<file path="src/rtl/exe_mdu.sv">
// RV32M multiply/divide unit for the execute stage: single-cycle multiplies,
// 32-step radix-2 restoring divider that stalls the pipeline while it iterates.
module exe_mdu #(
   parameter int                   XLEN        = 32,
   parameter int                   ALUOP_W     = 8,
   parameter logic [ALUOP_W-1:0]   OP_MDU_BASE = 8'h20
) (
   input  logic               clk_i,
   input  logic               rst_i,
   input  logic               flush_i,
   input  logic [XLEN-1:0]    op1_i,
   input  logic [XLEN-1:0]    op2_i,
   input  logic [ALUOP_W-1:0] aluOp_i,
   output logic               hit_o,
   output logic [XLEN-1:0]    result_o,
   output logic               stall_o
);

   typedef enum logic [1:0] {
      S_IDLE = 2'd0,
      S_BUSY = 2'd1,
      S_DONE = 2'd2
   } state_t;

   state_t            state_q, state_d;
   logic [4:0]        cnt_q, cnt_d;
   logic [XLEN-1:0]   rem_q, rem_d;
   logic [XLEN-1:0]   quot_q, quot_d;
   logic [XLEN-1:0]   dvsr_q, dvsr_d;
   logic              neg_q, neg_d;
   logic              is_rem_q, is_rem_d;

   logic [ALUOP_W-1:0] op_off_s;
   logic               is_mop_s;
   logic [2:0]         fn_s;
   logic               is_div_s;
   logic               div_signed_s;
   logic [2*XLEN-1:0]  mul_a_s, mul_b_s, prod_s;
   logic               div_zero_s, div_ovf_s;
   logic [XLEN-1:0]    a_mag_s, b_mag_s;
   logic [XLEN:0]      shifted_s, diff_s;
   logic [XLEN-1:0]    fin_s, fin_fix_s;
   logic               hit_s, stall_s;
   logic [XLEN-1:0]    res_s;

   // Op decode: an M-op is any code in [BASE, BASE+7]; wrap-around rejects codes below BASE.
   assign op_off_s     = aluOp_i - OP_MDU_BASE;
   assign is_mop_s     = (op_off_s[ALUOP_W-1:3] == '0);
   assign fn_s         = op_off_s[2:0];
   assign is_div_s     = fn_s[2];
   assign div_signed_s = ~fn_s[0];

   // MUL takes the low half, so its operand extension is irrelevant.
   assign mul_a_s = ((fn_s == 3'd1) || (fn_s == 3'd2)) ? {{XLEN{op1_i[XLEN-1]}}, op1_i}
                                                       : {{XLEN{1'b0}}, op1_i};
   assign mul_b_s = (fn_s == 3'd1) ? {{XLEN{op2_i[XLEN-1]}}, op2_i}
                                   : {{XLEN{1'b0}}, op2_i};
   assign prod_s  = mul_a_s * mul_b_s;

   assign div_zero_s = (op2_i == '0);
   assign div_ovf_s  = div_signed_s && (op1_i == {1'b1, {(XLEN-1){1'b0}}}) && (op2_i == '1);
   assign a_mag_s    = (div_signed_s && op1_i[XLEN-1]) ? (~op1_i + 1'b1) : op1_i;
   assign b_mag_s    = (div_signed_s && op2_i[XLEN-1]) ? (~op2_i + 1'b1) : op2_i;

   assign shifted_s = {rem_q, quot_q[XLEN-1]};
   assign diff_s    = shifted_s - {1'b0, dvsr_q};
   assign fin_s     = is_rem_q ? rem_q : quot_q;
   assign fin_fix_s = neg_q ? (~fin_s + 1'b1) : fin_s;

   // Next-state, datapath updates and combinational outputs.
   always_comb begin
      state_d  = state_q;
      cnt_d    = cnt_q;
      rem_d    = rem_q;
      quot_d   = quot_q;
      dvsr_d   = dvsr_q;
      neg_d    = neg_q;
      is_rem_d = is_rem_q;
      hit_s    = 1'b0;
      stall_s  = 1'b0;
      res_s    = '0;
      case (state_q)
         S_IDLE: begin
            if (is_mop_s) begin
               hit_s = 1'b1;
               if (!is_div_s) begin
                  res_s = (fn_s[1:0] == 2'd0) ? prod_s[XLEN-1:0] : prod_s[2*XLEN-1:XLEN];
               end else if (div_zero_s) begin
                  res_s = fn_s[1] ? op1_i : '1;
               end else if (div_ovf_s) begin
                  res_s = fn_s[1] ? '0 : {1'b1, {(XLEN-1){1'b0}}};
               end else begin
                  stall_s = 1'b1;
                  if (!flush_i) begin
                     state_d  = S_BUSY;
                     cnt_d    = 5'd0;
                     rem_d    = '0;
                     quot_d   = a_mag_s;
                     dvsr_d   = b_mag_s;
                     is_rem_d = fn_s[1];
                     neg_d    = div_signed_s & (fn_s[1] ? op1_i[XLEN-1]
                                                        : (op1_i[XLEN-1] ^ op2_i[XLEN-1]));
                  end else begin
                     state_d = S_IDLE;
                  end
               end
            end else begin
               hit_s = 1'b0;
            end
         end
         S_BUSY: begin
            stall_s = 1'b1;
            hit_s   = is_mop_s;
            if (flush_i) begin
               state_d = S_IDLE;
               cnt_d   = 5'd0;
            end else begin
               if (!diff_s[XLEN]) begin
                  rem_d  = diff_s[XLEN-1:0];
                  quot_d = {quot_q[XLEN-2:0], 1'b1};
               end else begin
                  rem_d  = shifted_s[XLEN-1:0];
                  quot_d = {quot_q[XLEN-2:0], 1'b0};
               end
               cnt_d = cnt_q + 5'd1;
               if (cnt_q == 5'd31) begin
                  state_d = S_DONE;
               end else begin
                  state_d = S_BUSY;
               end
            end
         end
         S_DONE: begin
            state_d = S_IDLE;
            cnt_d   = 5'd0;
            if (!flush_i) begin
               hit_s = 1'b1;
               res_s = fin_fix_s;
            end else begin
               hit_s = 1'b0;
            end
         end
         default: begin
            state_d = S_IDLE;
            cnt_d   = 5'd0;
         end
      endcase
   end

   // State and divider registers.
   always_ff @(posedge clk_i or posedge rst_i) begin
      if (rst_i) begin
         state_q  <= S_IDLE;
         cnt_q    <= 5'd0;
         rem_q    <= '0;
         quot_q   <= '0;
         dvsr_q   <= '0;
         neg_q    <= 1'b0;
         is_rem_q <= 1'b0;
      end else begin
         state_q  <= state_d;
         cnt_q    <= cnt_d;
         rem_q    <= rem_d;
         quot_q   <= quot_d;
         dvsr_q   <= dvsr_d;
         neg_q    <= neg_d;
         is_rem_q <= is_rem_d;
      end
   end

   // Outputs are forced quiet for the whole time reset is held.
   assign hit_o    = hit_s & ~rst_i;
   assign stall_o  = stall_s & ~rst_i;
   assign result_o = rst_i ? '0 : res_s;

endmodule

</file>
<file path="config.mk">
export PLATFORM = asap7
export DESIGN_NAME = exe_mdu
export DESIGN_NICKNAME = d
export VERILOG_FILES = /design/src/rtl/exe_mdu.sv
export SDC_FILE = /design/constraint.sdc
export NUM_CORES = 2
export LEC_CHECK = 0
export ABC_AREA = 1
export ABC_CLOCK_PERIOD_IN_PS = 4000
export CORE_ASPECT_RATIO = 0.6
export CORE_MARGIN = 1.5
export CORE_UTILIZATION = 31
export CORNER = WC
export CTS_CLUSTER_DIAMETER = 25
export DETAILED_ROUTE_END_ITERATION = 6
export DONT_BUFFER_PORTS = 1
export GPL_ROUTABILITY_DRIVEN = 0
export MAX_ROUTING_LAYER = M5
export SYNTH_ARGS = -nofsm -noshare
export SYNTH_HDL_FRONTEND = slang
export SYNTH_SLANG_ARGS = --single-unit
</file>
<file path="constraint.sdc">
# times in ps, capacitances in fF
create_clock -name clk_i -period 4000 [get_ports clk_i]
set_input_delay 600 -clock clk_i [delete_from_list [all_inputs] [get_ports clk_i]]
set_output_delay 600 -clock clk_i [all_outputs]
set_load 2 [all_outputs]
</file>
==> metrics.cfg <==
[sta]
finalMaxSlewViolations = 0
setup_viol = 0
hold_violations = 0
grt_setup_unrepaired = false
skew_ps = 7.88
fmax_mhz = 286
relSlewSlack = 0.0871
tightest_slew_ps = 292
tns_ps = 0
timing.final.crit_share = 0.875
timing.final.crit_period_ps = 3501

[synth]
yosysSeqAreaShare = 0.0480
async_flop_share = 1.00
ys.flop_type = DFFASRHQNx1
synth_area_leaders = FAx1, INVx1, AND2x2, XOR2x2, DFFASRHQNx1
syn-cell-area_um2 = 829
ys_seq_elements = 105
avgSynthCellArea_um2 = 0.105
yosysTopAreaCell = FAx1
yosys.cell_count.top_type = INVx1
synthCells = 7887
netlist_top_cells_count = INVx1, FAx1, AND2x2
yosys_warnings = 1
yosysUniqueCellTypes = 50
synth_top_cell_area_share = 0.306

[clock_tree]
post-cts-setup-buffer-count = 0
cts-hold-fix-buffers = 0
cts.htree.levels = 3
clock_path_buffers = 2
clock_latency_ps = 73
cts_root_buffer = BUFx16f
cts_resized = 0
clk_pin_slew_ps = 19
cts_sinks = 105
cts_tree = done
cts_buffers = 9

[floorplan]
design.core.area_um2 = 2650
rows = 147
ios = 109
die_area_um2 = 3000
die_h_um = 43.1
start_util = 0.313
dieWidth_um = 69.8

[detailed_routing]
viasPerCell = 7.56
wl_per_cell_um = 2.96
drt-initial-drc-count = 1380
drc = 0
vias = 61203
ant_nets = 0
drt-total-wl_um = 24000
dr.pass1.iters = 4

[setup_path]
critPathBufInv = 7
crit_path_max_incr_delay_ps = 248
crit_cells = 31
critPathCaptureType = output pin
crit_arrival_ps = 2901
crit_start = aluOp_i[2]
crit_fanout = 24
reg2reg_slack_ps = 2692
endpoint = result_o[31]
reg2reg_to = rem_q[3]
r2r_start = dvsr_q[0]
crit_path_frequent_cell = FAx1
worstPathRequired_ps = 3400
cp_slowest_cell = FAx1
start_kind = input pin
r2r.worst_path.cells = 27
critPathTopFamily = adder cells
critical_path_class = in2out

[finish]
seq_area_um2 = 39.8
nets = 8974
area_growth_pct = -0.600
multi_input_comb_area_um2 = 654
nFillCells = 12232
diodes = 0
final_cell_count_no_fill = 8100
finish.utilization = 0.311
drive_above_1_share = 0.295

[grt]
overflow = 0
grt_first_pass_wirelength_um = 35200
grt_max_degree = 77
grt_pass1_vias = 55517
grtUsageTotal = 0.124

[hold_path]
holdCritPathClass = reg2reg

[run_status]
status = finished, final reports clean

[placed_design]
post-place-cells = 8086
place_hpwl_um = 19200
io_buffers = 0

[run]
cap_violations = 0

[worst min path at each step]
stage / slack (ps) / from / cells past startpoint / to
finish: 84 / quot_q[5] / 1 / quot_q[5]
global route: 86 / rem_q[11] / 1 / rem_q[11]
CTS: 83 / rem_q[11] / 1 / rem_q[11]
detailed placement: 83 / rem_q[11] / 1 / rem_q[11]
global placement: 83 / quot_q[5] / 1 / quot_q[5]
floorplan: 79 / quot_q[5] / 1 / quot_q[5]
[layout make-up]
type / instances / area share
multi-input cells: 4965 / 0.794
inverters: 2439 / 0.130
flip-flops and latches: 105 / 0.0483
well taps: 443 / 0.0157
tie cells: 105 / 0.00557
clock buffers: 12 / 0.00405
repair buffers: 29 / 0.00276
clock inverters: 2 / 0.000195
[routing by layer]
metal,GRT usage,up-vias,wire length [um]
M7,-,-,0
M3,0.162,5809,9780
M5,0.0115,0,521
M2,0.253,36040,9060
M4,0.0459,276,4630
M6,-,0,0
M1,-,19078,-
[sequential cells by signal, summed over array words and instances (netlist names)]
name and count:
quot_q 32, rem_q 32, is_rem_q 1, state_q 2, neg_q 1, cnt_q 5
dvsr_q 32
[cells by family (layout without fill, tap and decap cells)]
group           count (synthesis)  count (layout)  share of synthesized area
buf+inv                      2816            2482                      0.163
simple gates                 2054            2054                      0.220
fa+ha+maj                    1317            1317                      0.318
compound gates                837             837                      0.104
xor+xnor                      757             757                      0.147
flops                         105             105                     0.0480
other cells                     1             105                  0.0000528
[cell usage in the layout, fill, tap and decap left out, drive strengths merged, types with 4 or more instances in the layout]
master / instances
NOR3: 5
AND2: 1210
AO21: 394
BUF: 41
INV: 2441
OA21: 92
OR3: 36
MAJ: 72
AND4: 9
AOI211: 5
XNOR2: 110
OAI21: 104
AO221: 21
FA: 1245
OAI22: 7
TIEHI: 105
AOI22: 4
OA211: 34
NAND2: 316
AOI21: 121
AND3: 83
DFFASRHQN: 105
AO32: 34
OR2: 10
OA22: 8
AO22: 12
NAND3: 6
XOR2: 647
AND5: 7
NOR2: 367
[metrics by stage]
| stage | worst slack [ps] | hold slack, ps | instance area [um^2] |
|---|---|---|---|
| finish | 499 | 83.6 | 824 |
| global route | 410 | 85.6 | 824 |
| floorplan | 724 | 79.1 | 834 |
| global placement | 555 | 83.2 | 821 |
| detailed placement | 534 | 83.0 | 821 |
| CTS | 533 | 83.0 | 824 |
Power is not shown: default switching activity piles up to over one toggle a cycle in this logic, so the estimate is an artifact.
